### src/rtl/fifo_param.sv
// Parametrised single-clock FIFO with occupancy count, programmable almost flags,
// synchronous flush and sticky overflow/underflow indicators.
module fifo_param #(
    parameter int DATA_WIDTH = 8,
    parameter int DEPTH      = 16,
    parameter int AF_LEVEL   = DEPTH - 1,
    parameter int AE_LEVEL   = 1
) (
    input  logic                     clk,
    input  logic                     rst_n,
    input  logic                     w_en,
    input  logic                     r_en,
    input  logic                     flush,
    input  logic [DATA_WIDTH-1:0]    data_in,
    output logic [DATA_WIDTH-1:0]    data_out,
    output logic                     full,
    output logic                     empty,
    output logic                     almost_full,
    output logic                     almost_empty,
    output logic [$clog2(DEPTH):0]   count,
    output logic                     overflow,
    output logic                     underflow
);
    localparam int ADDR_W = $clog2(DEPTH);
    localparam logic [ADDR_W:0] FULL_CNT = DEPTH[ADDR_W:0];
    localparam logic [ADDR_W:0] AF_THR   = AF_LEVEL[ADDR_W:0];
    localparam logic [ADDR_W:0] AE_THR   = AE_LEVEL[ADDR_W:0];
    localparam logic [ADDR_W:0] ONE      = {{ADDR_W{1'b0}}, 1'b1};

    logic [DATA_WIDTH-1:0] mem [DEPTH];

    logic [ADDR_W:0]       wr_ptr_reg, wr_ptr_next;
    logic [ADDR_W:0]       rd_ptr_reg, rd_ptr_next;
    logic [ADDR_W:0]       count_reg, count_next;
    logic                  overflow_reg, overflow_next;
    logic                  underflow_reg, underflow_next;
    logic [DATA_WIDTH-1:0] data_out_reg;
    logic                  wr_accept, rd_accept;

    // Acceptance uses the flags decoded from the pre-edge count.
    assign full         = (count_reg == FULL_CNT);
    assign empty        = (count_reg == '0);
    assign almost_full  = (count_reg >= AF_THR);
    assign almost_empty = (count_reg <= AE_THR);
    assign wr_accept    = w_en && !full;
    assign rd_accept    = r_en && !empty;

    always_comb begin
        wr_ptr_next    = wr_ptr_reg;
        rd_ptr_next    = rd_ptr_reg;
        count_next     = count_reg;
        overflow_next  = overflow_reg;
        underflow_next = underflow_reg;
        if (flush) begin
            wr_ptr_next    = '0;
            rd_ptr_next    = '0;
            count_next     = '0;
            overflow_next  = 1'b0;
            underflow_next = 1'b0;
        end else begin
            if (wr_accept) wr_ptr_next = wr_ptr_reg + ONE;
            if (rd_accept) rd_ptr_next = rd_ptr_reg + ONE;
            if (wr_accept && !rd_accept)      count_next = count_reg + ONE;
            else if (rd_accept && !wr_accept) count_next = count_reg - ONE;
            if (w_en && full)  overflow_next  = 1'b1;
            if (r_en && empty) underflow_next = 1'b1;
        end
    end

    // Storage has no reset so it can map onto block RAM; flush leaves it intact.
    always_ff @(posedge clk) begin
        if (wr_accept && !flush) mem[wr_ptr_reg[ADDR_W-1:0]] <= data_in;
    end

    always_ff @(posedge clk or negedge rst_n) begin
        if (!rst_n) begin
            wr_ptr_reg    <= '0;
            rd_ptr_reg    <= '0;
            count_reg     <= '0;
            overflow_reg  <= 1'b0;
            underflow_reg <= 1'b0;
            data_out_reg  <= '0;
        end else begin
            wr_ptr_reg    <= wr_ptr_next;
            rd_ptr_reg    <= rd_ptr_next;
            count_reg     <= count_next;
            overflow_reg  <= overflow_next;
            underflow_reg <= underflow_next;
            if (flush)          data_out_reg <= '0;
            else if (rd_accept) data_out_reg <= mem[rd_ptr_reg[ADDR_W-1:0]];
        end
    end

    assign data_out  = data_out_reg;
    assign count     = count_reg;
    assign overflow  = overflow_reg;
    assign underflow = underflow_reg;
endmodule

### config.mk
export PLATFORM = ihp-sg13g2
export DESIGN_NAME = fifo_param
export DESIGN_NICKNAME = d
export VERILOG_FILES = /design/src/rtl/fifo_param.sv
export SDC_FILE = /design/constraint.sdc
export NUM_CORES = 1
export LEC_CHECK = 0
export ABC_CLOCK_PERIOD_IN_PS = 2050
export BUFFER_PORTS_ARGS = -buffer_cell sg13g2_buf_1
export CAP_MARGIN = 20
export CORE_MARGIN = 22
export CORE_UTILIZATION = 23
export DETAILED_ROUTE_END_ITERATION = 10
export SLEW_MARGIN = 15
export SYNTH_ARGS = -nofsm -noshare
export SYNTH_HDL_FRONTEND = slang
export SYNTH_SLANG_ARGS = --single-unit
### constraint.sdc
create_clock -name clk -period 2.05 [get_ports clk]
set_input_delay 0.41 -clock clk [delete_from_list [all_inputs] [get_ports clk]]
set_output_delay 0.41 -clock clk [all_outputs]
set_load 0.02 [all_outputs]
# After elaboration in Yosys (flattened, before gate mapping)
# Memory sizes are Yosys's and may differ from the RTL's.
# Cells that the tools add are included.
# op_classes
n_addsub,4
order_cmp,2
n_eq_ne,1
n_mux,15
reduce_logical,18
# ops
cell,count
$mux 5,7
$mux 8,2
$add 5x1->5 const B,3
$reduce_bool 2->1,4
$logic_and 1x1->1,7
$mux 1,6
$eq 5x5->1 const B,1
$ge 5x4->1 const B,1
$le 5x1->1 const B,1
$logic_not 1->1,5
$logic_not 5->1,1
$sub 5x1->5 const B,1
$reduce_bool 3->1,1
# word_totals
register_bits,25
ramBits,128
in_bits,13
output_inout_bits,19
elab_cells,47
memories,1
# mem_list
memory,depth,width,read_ports,rd_clocked_by_memory_dff,write_ports,line,rtl
mem,16,8,1,0,1,30,logic [DATA_WIDTH-1:0] mem [DEPTH];

# Longest topological paths before layout
# Gate-level depths: netlist of run 1.
# depth
depth_word,8
depth_mapped,8
depth_no_buf,4

# Worst setup path before layout of run 1
# OpenSTA, ideal clock, no wires.
# synth_path
path_type,input to register
startpoint,input w_en
endpoint,memory mem[0][0]
setup_time_ns,0.122
arrival_time_ns,1.197
required_ns,1.928
setup_slack_ns,0.731
path_stages,7
path_buffers,3
path_cell_list,buf_2 -> inv_1 -> a21oi_2 -> buf_4 -> and4_1 -> buf_4 -> mux2_1
# synth_between
elab_chain_cells,4
# synth_rtl
item,line,rtl
start: declaration,11,"input logic w_en,"
$logic_and 1x1->1,45,assign wr_accept = w_en && !full;
$logic_and 1x1->1,72,if (wr_accept && !flush) mem[wr_ptr_reg[ADDR_W-1:0]] <= data_in;
$mux 1,72,
$mux 1 (implied by the code),72,
end: declaration,30,
# Every way passes these cells.

# Worst setup path after layout of run 1
# layout_path
startpoint,register count_reg[0] (netlist: count[0])
endpoint,memory mem[6][2]
# layout_between
elab_chain_cells,6
# layout_rtl
item,line,rtl
start: declaration,34,"logic [ADDR_W:0] count_reg, count_next;"
start signal: assignment,86,count_reg <= count_next;
$eq 5x5->1,41,assign full = (count_reg == FULL_CNT);
$logic_not 1->1,45,
$logic_and 1x1->1,45,
$logic_and 1x1->1,72,
$mux 1,72,
$mux 1 (implied by the code),72,
# Every way passes these cells.

==> run summary, run 1 <==
DIE
-------------------------------------------------------------------------------------
Boundary pin count                                                                 32
Die Wd                                                                       282.4 µm
Initial cell density of the core                                               23.42%
Number of tap cells inserted                                                        0
Total number of placement rows                                                     62
Die Footprint                                                             0.07972 mm²
Area of the placeable core                                                0.05580 mm²
DIE HEIGHT                                                                   282.4 µm

GRT
-------------------------------------------------------------------------------------
Overall routing resource usage                                                 4.000%
Via count of the first global-routing pass                                       4881
Global route overflow                                                               0
Initial antenna violation count                                                     0
Pin count of the biggest net entering global routing                               17
Wire length of the first global-routing pass                                 35.91 mm

DETAILED ROUTING
-------------------------------------------------------------------------------------
Number of DRC violations after detailed routing                                     0
Iteration-0 DRC Markers                                                           242
Average wire per standard cell                                               32.13 µm
Residual antenna-violating net count after detailed routing                         0
Metal4 routed wirelength                                                       380 µm
Sum of Metal3 wire segment lengths after detailed routing                    10.81 mm
Post-detailed-route via-to-cell ratio                                           5.970
Detailed Route WL                                                            23.49 mm
Detailed-routing wirelength on Metal2                                        12.30 mm
1st-pass router iterations                                                          4
Via count of the routed design                                                   4364

CELLS AND AREA
-------------------------------------------------------------------------------------
Final instance area                                                       0.01558 mm²
Synth-to-Final Area Change                                                     19.23%
Net total in the final layout                                                     737
Fraction of final layout cells sized beyond drive strength 1                   8.482%
Ant diodes                                                                          0
Fin cells                                                                         731
Number of flip-flops under the largest register name                              128

HOLD PATH
-------------------------------------------------------------------------------------
Kind of path behind the tightest hold check                                 in -> reg
Worst Hold Path Cells                                                               2
Startpoint of the most critical hold path                                  data_in[4]
Hold EP                                                                     mem[7][4]

POWER AND IR DROP
-------------------------------------------------------------------------------------
Total power draw                                                             8.854 mW
Standby leakage power                                                         2603 nW
Share of total power in the clock network                                       37.7%
Net Sw Power                                                                 1.673 mW
Switching power as a share of total power                                      18.90%
VDD IR max                                                                    3355 µV
Internal power of the cells                                                  7.178 mW
Sequential share of power                                                       51.1%
Power density over the cells                                             568.3 mW/mm²
Power share of the combinational group                                          11.2%

STA
-------------------------------------------------------------------------------------
Final total negative setup slack                                                 0 ps
Max-slew headroom at the worst pin                                             68.72%
Clock skew                                                                   9.751 ps
Pins over their fanout limit                                                        1
Fin crit share                                                                 81.19%
Number of hold violations in the final report                                       0
Final Slew Violations                                                               0
Unrepaired setup endpoints after global routing                                 false
Maximum clock rate                                                          600.8 MHz
Min Hold Slack                                                               248.3 ps
Final setup fails                                                                   0
Transition time at the pin with the least slew margin                        784.4 ps
Shortest period the worst path allows                                         1664 ps

SETUP PATH
-------------------------------------------------------------------------------------
Critical path startpoint category                                                flop
Required @ worst endpoint                                                     2300 ps
Critical register-to-register path startpoint                                count[0]
Setup slack of the worst register-to-register path                             390 ps
Arrival @ worst endpoint                                                      1920 ps
Endpoint class of the critical path                                              flop
Critical-path maximum fanout                                                        8
Cell count of the worst reg-to-reg path                                             7
Reg2reg end                                                                 mem[6][2]
Critical Setup Path Class                                                  reg -> reg

PLACEMENT
-------------------------------------------------------------------------------------
HPWL reported at the end of detailed placement                               17.00 mm
Cell Area, Placed                                                         0.01403 mm²
Routability congestion estimate from global placement                          0.4887
Port bufs                                                                          31
Total instance count after detailed placement                                     673

FLOW RUN
-------------------------------------------------------------------------------------
Maxcap violations                                                                   0

YOSYS
-------------------------------------------------------------------------------------
Post-synthesis sequential area ratio                                           56.61%
Most used standard cells in the synthesized netlist                      151 x sg13g2_dfrbpq_1, 133 x sg13g2_mux2_1, 32 x sg13g2_mux4_1
Area of the mapped netlist                                                0.01307 mm²
Distinct cell type count of the synthesized netlist                                32
Biggest area contributors in the synthesized netlist                     sg13g2_dfrbpq_1 57%, sg13g2_mux2_1 18%, sg13g2_mux4_1 9.3%, sg13g2_buf_4 2.0%, sg13g2_buf_1 1.7%
Number of warning messages in the yosys log                                         1
Post-synthesis register bit count                                                 151
Most numerous cell in the Yosys netlist                                  sg13g2_dfrbpq_1
Cells after Synth                                                                 520
Most area-hungry cell type in the Yosys netlist                          sg13g2_dfrbpq_1
Mean cell area of the mapped netlist                                        25.13 µm²
Dominant register cell in the synthesized netlist                        sg13g2_dfrbpq_1
Fraction of post-synthesis cell area in the top cell type by area              56.61%

CLOCK NETWORK
-------------------------------------------------------------------------------------
CTS-repair resized insts                                                            0
Number of sinks handled by clock tree synthesis                                   151
Largest buffer count on any clock path                                              3
Clock-pin slew of the registers on the worst-case setup and hold paths          30 ps
Number of buffers created by CTS                                                   49
TritonCTS clock tree                                                             done
Post-CTS Setup Repair Bufs                                                          0
CTS H-Tree Depth                                                                    5
Root buffer cell                                                         sg13g2_buf_8
Insertion delay of the later-clocked pin in the worst-skew pair                380 ps
Total of hold buffers inserted after clock tree synthesis                           0

RUN STATUS
-------------------------------------------------------------------------------------
Status                                                                   finished, violations left
Violations in the final reports                                          max-fanout violations

how the worst max path moves through the flow:
| stage | from | end | slack (ps) | cells past startpoint |
|---|---|---|---|---|
| after global placement | w_en | mem[13][2] | 280 | 4 |
| after CTS | count[1] | full | 400 | 4 |
| after global routing | count[0] | mem[6][5] | 230 | 7 |
| after floorplan | w_en | mem[0][0] | 730 | 7 |
| after detailed placement | w_en | mem[13][3] | 270 | 4 |
| final | count[0] | mem[6][2] | 390 | 7 |
final cells by class:
| type | instances | area (µm²) |
|---|---|---|
| sequential | 151 | 7397 |
| timing repair buffer | 88 | 685.8 |
| fill | 3657 | 40220 |
| clock inverter | 9 | 48.99 |
| inverter | 7 | 38.10 |
| tie | 128 | 929.0 |
| clock buffer | 49 | 1504 |
| multi-input combinational | 299 | 4977 |
metrics by stage:
stage / setup WS, ps / utilization, %
2_1_floorplan: 730.6 / -
3_3_place_gp: 280.2 / 25.14
3_5_place_dp: 268.2 / 25.14
4_1_cts: 397.5 / 27.92
5_1_grt: 228.0 / 27.92
6_report: 385.6 / 27.92
critical path, stage by stage, from the launching register on:
cell	delay, ps
sg13g2_dfrbpq_1	170
sg13g2_buf_1	140
sg13g2_nor4_2	240
sg13g2_a21oi_2	200
sg13g2_buf_1	170
sg13g2_nand4_1	80
sg13g2_buf_1	300
sg13g2_mux2_1	240
logic make-up (layout without fill, tap and decap cells):
family                 after synthesis  count (layout)  share of synthesized area [%]
multiplexers                       165             165                          27.80
buffers and inverters               69             153                          5.249
XOR/XNOR                             2               2                         0.2222
AND/OR/NAND/NOR                     76              76                          5.568
other                                1             128                        0.05554
flip-flops                         151             151                          56.61
AO/OA/AOI/OAI                       56              56                          4.494
layout by cell type (no fill, tap or decap), types with 5 or more instances in the layout:
master	netlist	routed
sg13g2_o21ai_1	9	9
sg13g2_dfrbpq_1	151	151
sg13g2_nand4_1	5	5
sg13g2_buf_16	0	16
sg13g2_mux2_1	133	133
sg13g2_mux4_1	32	32
sg13g2_or3_1	5	5
sg13g2_nand3_1	6	6
sg13g2_a22oi_1	17	17
sg13g2_nor2_1	17	17
sg13g2_nor3_1	7	7
sg13g2_buf_2	10	8
sg13g2_buf_1	31	78
sg13g2_nor2b_1	6	6
sg13g2_buf_8	3	35
sg13g2_tiehi	1	128
sg13g2_a21o_1	9	9
sg13g2_inv_1	7	16
sg13g2_nand2_1	13	13
sg13g2_a21oi_1	18	18
sg13g2_and4_1	6	6
layer usage:
layer   share of wire, %  GRT usage (%)  vias to the layer above
Metal5                 0              0                        -
Metal4               1.6        0.09112                        0
Metal3                46          6.748                       59
Metal2                52          9.429                     1967
Metal1                 -              -                     2338
power by group through the flow:
stage	Sequential [mW]	Combinational [mW]	Clock, mW
floorplan	4.56	0.733	0
global placement	4.55	0.985	0
detailed placement	4.56	0.994	0
CTS	4.53	1.00	3.37
global route	4.55	1.10	3.52
finish	4.52	0.991	3.34
No activity file was read; power rests on OpenSTA's default activity.
==> inputs of run 2 (changes only) <==
- ABC_CLOCK_PERIOD_IN_PS: 2050 -> 1400
- clock period: 2.05 -> 1.4 ns (I/O delays scaled with it)
==> run 2 against run 1 <==
Wire length fell by 0.26%. Via count rose by 4.2%. First-iteration DRC count fell by 37%. Hold slack got worse by 130 ps. Non-clock buffer count rose by 32. Highest routed layer unchanged. Total power rose by 49%. Setup slack got worse by 350 ps. Combinational power rose by 70%. Register-to-register slack got worse by 320 ps. The run still ends with max-fanout violations unresolved. Clock skew fell by 5.4 ps. Sequential cell count did not move. Sequential share of layout area fell by 1.7 points.
==> run summary, run 2 (synthesis gave the netlist of run 1 again) <==
RUN STATUS
-------------------------------------------------------------------------------------
Status                                                                   finished, violations left
Violations in the final reports                                          max-fanout violations

POWER AND IR DROP
-------------------------------------------------------------------------------------
VDD IR max                                                                   10150 µV
Share of total power in the clock network                                       37.0%
Sequential share of power                                                       50.3%
Net Sw Power                                                                 2.496 mW
Internal power of the cells                                                  10.68 mW
Power density over the cells                                             814.9 mW/mm²
Power share of the combinational group                                          12.7%
Switching power as a share of total power                                      18.93%
Standby leakage power                                                         2578 nW

SETUP PATH
-------------------------------------------------------------------------------------
Endpoint class of the critical path                                       output port
Critical path startpoint category                                                flop
Arrival @ worst endpoint                                                      1080 ps
Worst-path cell with the longest stage delay                             sg13g2_or4_1
Required @ worst endpoint                                                     1120 ps
Critical-path maximum fanout                                                        6
Kind of cell adding the most delay to the critical path                  simple AND/OR/NAND/NOR gates
Critical Setup Path Class                                                  reg -> out
Cell chain of the critical path                                          or4_1 -> nor2_2 -> buf_8
Buffering stage count on the worst path with inverters included                     1
Max stage delay on crit path                                                   310 ps

STA
-------------------------------------------------------------------------------------
Slack of the critical path                                                   37.82 ps
Clock skew                                                                   4.310 ps
Max-slew headroom at the worst pin                                             89.26%
Min Hold Slack                                                               119.5 ps
Fin crit share                                                                 97.30%
Final Slew Violations                                                               0
Final setup fails                                                                   0
Number of hold violations in the final report                                       0
Maximum clock rate                                                          734.1 MHz
Final total negative setup slack                                                 0 ps
Shortest period the worst path allows                                         1362 ps
Unrepaired setup endpoints after global routing                                  true
Transition time at the pin with the least slew margin                        269.2 ps
Pins over their fanout limit                                                        1

DETAILED ROUTING
-------------------------------------------------------------------------------------
Iteration-0 DRC Markers                                                           153
1st-pass router iterations                                                          4
Via count of the routed design                                                   4548
Post-detailed-route via-to-cell ratio                                           5.961
Detailed Route WL                                                            23.43 mm
Residual antenna-violating net count after detailed routing                         0
Average wire per standard cell                                               30.70 µm
Number of DRC violations after detailed routing                                     0

GRT
-------------------------------------------------------------------------------------
Pin count of the biggest net entering global routing                               17
Initial antenna violation count                                                     0
Wire length of the first global-routing pass                                 35.67 mm
Global route overflow                                                               0
Metal3 GRT Util                                                                6.436%
Via count of the first global-routing pass                                       4904
Overall routing resource usage                                                 3.943%
Metal4 capacity usage during global routing                                        0%
Most Crowded Layer GR                                                          Metal2
GR Layer Usage Metal2                                                          9.659%

CLOCK NETWORK
-------------------------------------------------------------------------------------
Total of hold buffers inserted after clock tree synthesis                           0
Root buffer cell                                                         sg13g2_buf_8
CTS H-Tree Depth                                                                    5
Number of sinks handled by clock tree synthesis                                   151
TritonCTS clock tree                                                             done
Insertion delay of the later-clocked pin in the worst-skew pair                370 ps
Largest buffer count on any clock path                                              3
Number of buffers created by CTS                                                   49
Clock-pin slew of the registers on the worst-case setup and hold paths          30 ps

DIE
-------------------------------------------------------------------------------------
Die Footprint                                                             0.07972 mm²
Boundary pin count                                                                 32
Area of the placeable core                                                0.05580 mm²
Initial cell density of the core                                               23.42%
Die Wd                                                                       282.4 µm
Number of tap cells inserted                                                        0
DIE HEIGHT                                                                   282.4 µm
Total number of placement rows                                                     62

CELLS AND AREA
-------------------------------------------------------------------------------------
Commonest non-fill, non-tap cell in the layout                           sg13g2_dfrbpq_1
Final instance area                                                       0.01618 mm²
Storage cell area                                                        0.007405 mm²
Number of flip-flops under the largest register name                              128
Area used by multi-input combinational logic                             0.004999 mm²
Fraction of final layout cells sized beyond drive strength 1                   12.98%
Synth-to-Final Area Change                                                     23.80%
Count of filler cells inserted in the layout                                     3621
Ant diodes                                                                          0
Commonest cells after routing, fill and taps aside                       147 x sg13g2_dfrbpq_1, 133 x sg13g2_mux2_1, 128 x sg13g2_tiehi, 81 x sg13g2_buf_1, 53 x sg13g2_buf_8
Net total in the final layout                                                     769

PLACEMENT
-------------------------------------------------------------------------------------
Port bufs                                                                          31
Worst setup slack after placement                                           -23.11 ps
Routability congestion estimate from global placement                          0.4881
Cell Area, Placed                                                         0.01446 mm²
HPWL reported at the end of detailed placement                               16.84 mm

FLOW RUN
-------------------------------------------------------------------------------------
Maxcap violations                                                                   0

HOLD PATH
-------------------------------------------------------------------------------------
Kind of path behind the tightest hold check                                 in -> reg

[run 2: through the flow]
stage | instances | total power, mW | utilization (%)
floorplan | 647 | 7.748 | -
global placement | 693 | 8.109 | 25.92
detailed placement | 693 | 8.151 | 25.92
CTS | 755 | 13.11 | 28.80
global route | 763 | 13.64 | 28.99
finish | 763 | 13.18 | 28.99
[run 2: what timing repair did]
item | 4_1_cts | 5_1_grt
setup buffers | 4 | 8
pin swaps | 2 | 3
gates resized for setup | 8 | 11
setup endpoints to repair | 7 | 18
[run 2: layout make-up]
| cell class | count | share of cell area (%) |
|---|---|---|
| clock buffer | 49 | 9.298 |
| tie | 128 | 5.742 |
| multi-input combinational | 299 | 30.90 |
| clock inverter | 9 | 0.3028 |
| sequential | 151 | 45.77 |
| timing repair buffer | 120 | 7.750 |
| inverter | 7 | 0.2355 |
[run 2: path summary, 6_finish.rpt]
kind                       startpoint           to  slack [ps]  cells past startpoint
setup / recovery             count[3]         full          40                      3
hold / removal             data_in[5]   mem[14][5]         120                      2
setup reg to reg             count[3]  data_out[4]          70                      8
hold reg to reg              overflow     overflow         280                      2
max in group asynchronous       rst_n     count[1]         890                      2
min in group asynchronous       rst_n  data_out[7]         260                      1
[run 2: worst reg2reg max path: stages, from the launching register on]
cell,delay (ps)
sg13g2_dfrbpq_2,200
sg13g2_or4_1,310
sg13g2_buf_2,120
sg13g2_o21ai_1,90
sg13g2_buf_2,120
sg13g2_buf_1,110
sg13g2_buf_1,110
sg13g2_nand2_1,70
sg13g2_a21oi_1,70
[run 2: power by group through the flow]
stage	clock, mW	sequential, mW	combinational, mW
detailed placement	0	6.67	1.48
floorplan	0	6.68	1.07
global route	5.13	6.67	1.84
global placement	0	6.66	1.45
CTS	4.92	6.63	1.56
finish	4.88	6.63	1.68
[run 2: layer usage]
metal   wire length (µm)  share of wire, %  vias up
Metal1                 -                 -     2415
Metal2             12590                54     2083
Metal3             10600                45       50
Metal4               228              0.97        0
Metal5                 0                 0        -
==> inputs of run 3 (changes only) <==
- CELL_PAD_IN_SITES_DETAIL_PLACEMENT: unset -> 0
- CELL_PAD_IN_SITES_GLOBAL_PLACEMENT: unset -> 1
- PLACE_DENSITY_LB_ADDON: unset -> 0.1
==> run 3 against run 2 <==
The flow still finishes with violations (max-fanout violations). Via count decreased by 0.51%. Clock power increased by 1%. Sequential power about the same. Utilization about the same. Critical path type unchanged. Critical endpoint is now empty.
==> run summary, run 3 (synthesis gave the netlist of run 1 again) <==
SETUP PATH
-------------------------------------------------------------------------------------
Endpoint class of the critical path                                       output port
Arrival @ worst endpoint                                                      1090 ps
Critical-path maximum fanout                                                        6
Required @ worst endpoint                                                     1120 ps
Critical register-to-register path startpoint                                count[2]
Cell count of the worst reg-to-reg path                                             7
Reg2reg end                                                                 mem[7][6]
Setup slack of the worst register-to-register path                              80 ps
Critical Setup Path Class                                                  reg -> out
Critical path startpoint category                                                flop

DETAILED ROUTING
-------------------------------------------------------------------------------------
1st-pass router iterations                                                          4
Metal4 routed wirelength                                                       100 µm
Sum of Metal3 wire segment lengths after detailed routing                    12.49 mm
Via count of the routed design                                                   4525
Detailed-routing wirelength on Metal2                                        14.97 mm
Post-detailed-route via-to-cell ratio                                           5.923
Detailed Route WL                                                            27.56 mm
Residual antenna-violating net count after detailed routing                         0
Iteration-0 DRC Markers                                                           139
Number of DRC violations after detailed routing                                     0
Average wire per standard cell                                               36.08 µm

FLOW RUN
-------------------------------------------------------------------------------------
Maxcap violations                                                                   0

CELLS AND AREA
-------------------------------------------------------------------------------------
Synth-to-Final Area Change                                                     23.87%
Area used by multi-input combinational logic                             0.004995 mm²
Post-Route Utilization                                                         29.01%
Ant diodes                                                                          0
Fin cells                                                                         764
Fraction of final layout cells sized beyond drive strength 1                   13.74%
Storage cell area                                                        0.007405 mm²
Net total in the final layout                                                     770
Commonest non-fill, non-tap cell in the layout                           sg13g2_dfrbpq_1
Commonest cells after routing, fill and taps aside                       147 x sg13g2_dfrbpq_1, 133 x sg13g2_mux2_1, 128 x sg13g2_tiehi, 75 x sg13g2_buf_1, 51 x sg13g2_buf_8
Number of flip-flops under the largest register name                              128
Count of filler cells inserted in the layout                                     3655

DIE
-------------------------------------------------------------------------------------
Boundary pin count                                                                 32
Die Wd                                                                       282.4 µm
DIE HEIGHT                                                                   282.4 µm
Number of tap cells inserted                                                        0
Die Footprint                                                             0.07972 mm²
Area of the placeable core                                                0.05580 mm²
Initial cell density of the core                                               23.42%
Total number of placement rows                                                     62

CLOCK NETWORK
-------------------------------------------------------------------------------------
Largest buffer count on any clock path                                              3
Total of hold buffers inserted after clock tree synthesis                           0
CTS H-Tree Depth                                                                    5
Clock-pin slew of the registers on the worst-case setup and hold paths          30 ps
Insertion delay of the later-clocked pin in the worst-skew pair                370 ps
Root buffer cell                                                         sg13g2_buf_8
TritonCTS clock tree                                                             done
Number of buffers created by CTS                                                   49
Number of sinks handled by clock tree synthesis                                   151

RUN STATUS
-------------------------------------------------------------------------------------
Status                                                                   finished, violations left
Violations in the final reports                                          max-fanout violations

GRT
-------------------------------------------------------------------------------------
Pin count of the biggest net entering global routing                               17
Initial antenna violation count                                                     0
Via count of the first global-routing pass                                       4985
Wire length of the first global-routing pass                                 40.87 mm
Global route overflow                                                               0
Overall routing resource usage                                                 4.658%

STA
-------------------------------------------------------------------------------------
Final total negative setup slack                                                 0 ps
Clock skew                                                                   6.133 ps
Fin crit share                                                                 97.67%
Unrepaired setup endpoints after global routing                                  true
Pins over their fanout limit                                                        1
Number of hold violations in the final report                                       0
Min Hold Slack                                                               138.7 ps
Shortest period the worst path allows                                         1367 ps
Final setup fails                                                                   0
Maximum clock rate                                                          731.3 MHz
Max-slew headroom at the worst pin                                             86.14%
Transition time at the pin with the least slew margin                        347.6 ps
Slack of the critical path                                                   32.59 ps
Final Slew Violations                                                               0

PLACEMENT
-------------------------------------------------------------------------------------
Routability congestion estimate from global placement                          0.4902
HPWL reported at the end of detailed placement                               20.31 mm
Total instance count after detailed placement                                     695
Port bufs                                                                          31
Worst setup slack after placement                                            45.16 ps

POWER AND IR DROP
-------------------------------------------------------------------------------------
Standby leakage power                                                         2572 nW
VDD IR max                                                                    6826 µV
Power density over the cells                                             822.9 mW/mm²

HOLD PATH
-------------------------------------------------------------------------------------
Worst Hold Path Cells                                                               2
Kind of path behind the tightest hold check                                 in -> reg
Startpoint of the most critical hold path                                  data_in[4]
Hold EP                                                                    mem[14][4]

run 3: changes by cell type in the layout (fill, tap and decap cells not counted), sizes merged:
cell / change
buf: +1
run 3: critical path, cell delays in order (launching register included):
cell and delay [ps]:
sg13g2_dfrbpq_2 200, sg13g2_or4_1 260, sg13g2_buf_8 110, sg13g2_nor2_2 70, sg13g2_buf_8 90
run 3: how the worst max path moves through the flow:
stage                         from    endpoint  slack [ps]  depth (start not counted)
after detailed placement      w_en   mem[4][3]          50                          5
after floorplan           count[0]  mem[15][4]         140                          8
after CTS                 count[2]        full          -3                          4
final                     count[2]       empty          30                          4
after global routing      count[2]       empty         -50                          4
after global placement        w_en   mem[4][5]          60                          5
run 3: stage by stage:
stage | area (µm²) | total power, mW
4_1_cts | 16100 | 13.38
2_1_floorplan | 13990 | 7.748
5_1_grt | 16190 | 13.82
3_3_place_gp | 14440 | 8.229
3_5_place_dp | 14440 | 8.229
6_report | 16190 | 13.32
run 3: where the power goes:
group | switching (mW) | internal (mW) | total [mW]
sequential | 0.180 | 6.45 | 6.63
combinational | 0.871 | 0.880 | 1.75
clock | 1.53 | 3.40 | 4.94
run 3: cell type report:
cell class / instances / area share (%)
Clock inverter: 9 / 0.3027
Timing Repair Buffer: 121 / 7.824
Tie cell: 128 / 5.739
Multi-Input combinational cell: 299 / 30.86
Inverter: 7 / 0.2354
Clock buffer: 49 / 9.293
Sequential cell: 151 / 45.75
run 3: routing by layer:
metal	track usage, %	share of wire, %
Metal4	0	0.36
Metal3	7.710	45
Metal5	0	0
Metal2	11.28	54
run 3: timing repair:
action                     in CTS  in global routing
resized for setup              16                  4
setup buffers                   3                  8
setup endpoints to repair       4                 26
pin swaps                       1                  4
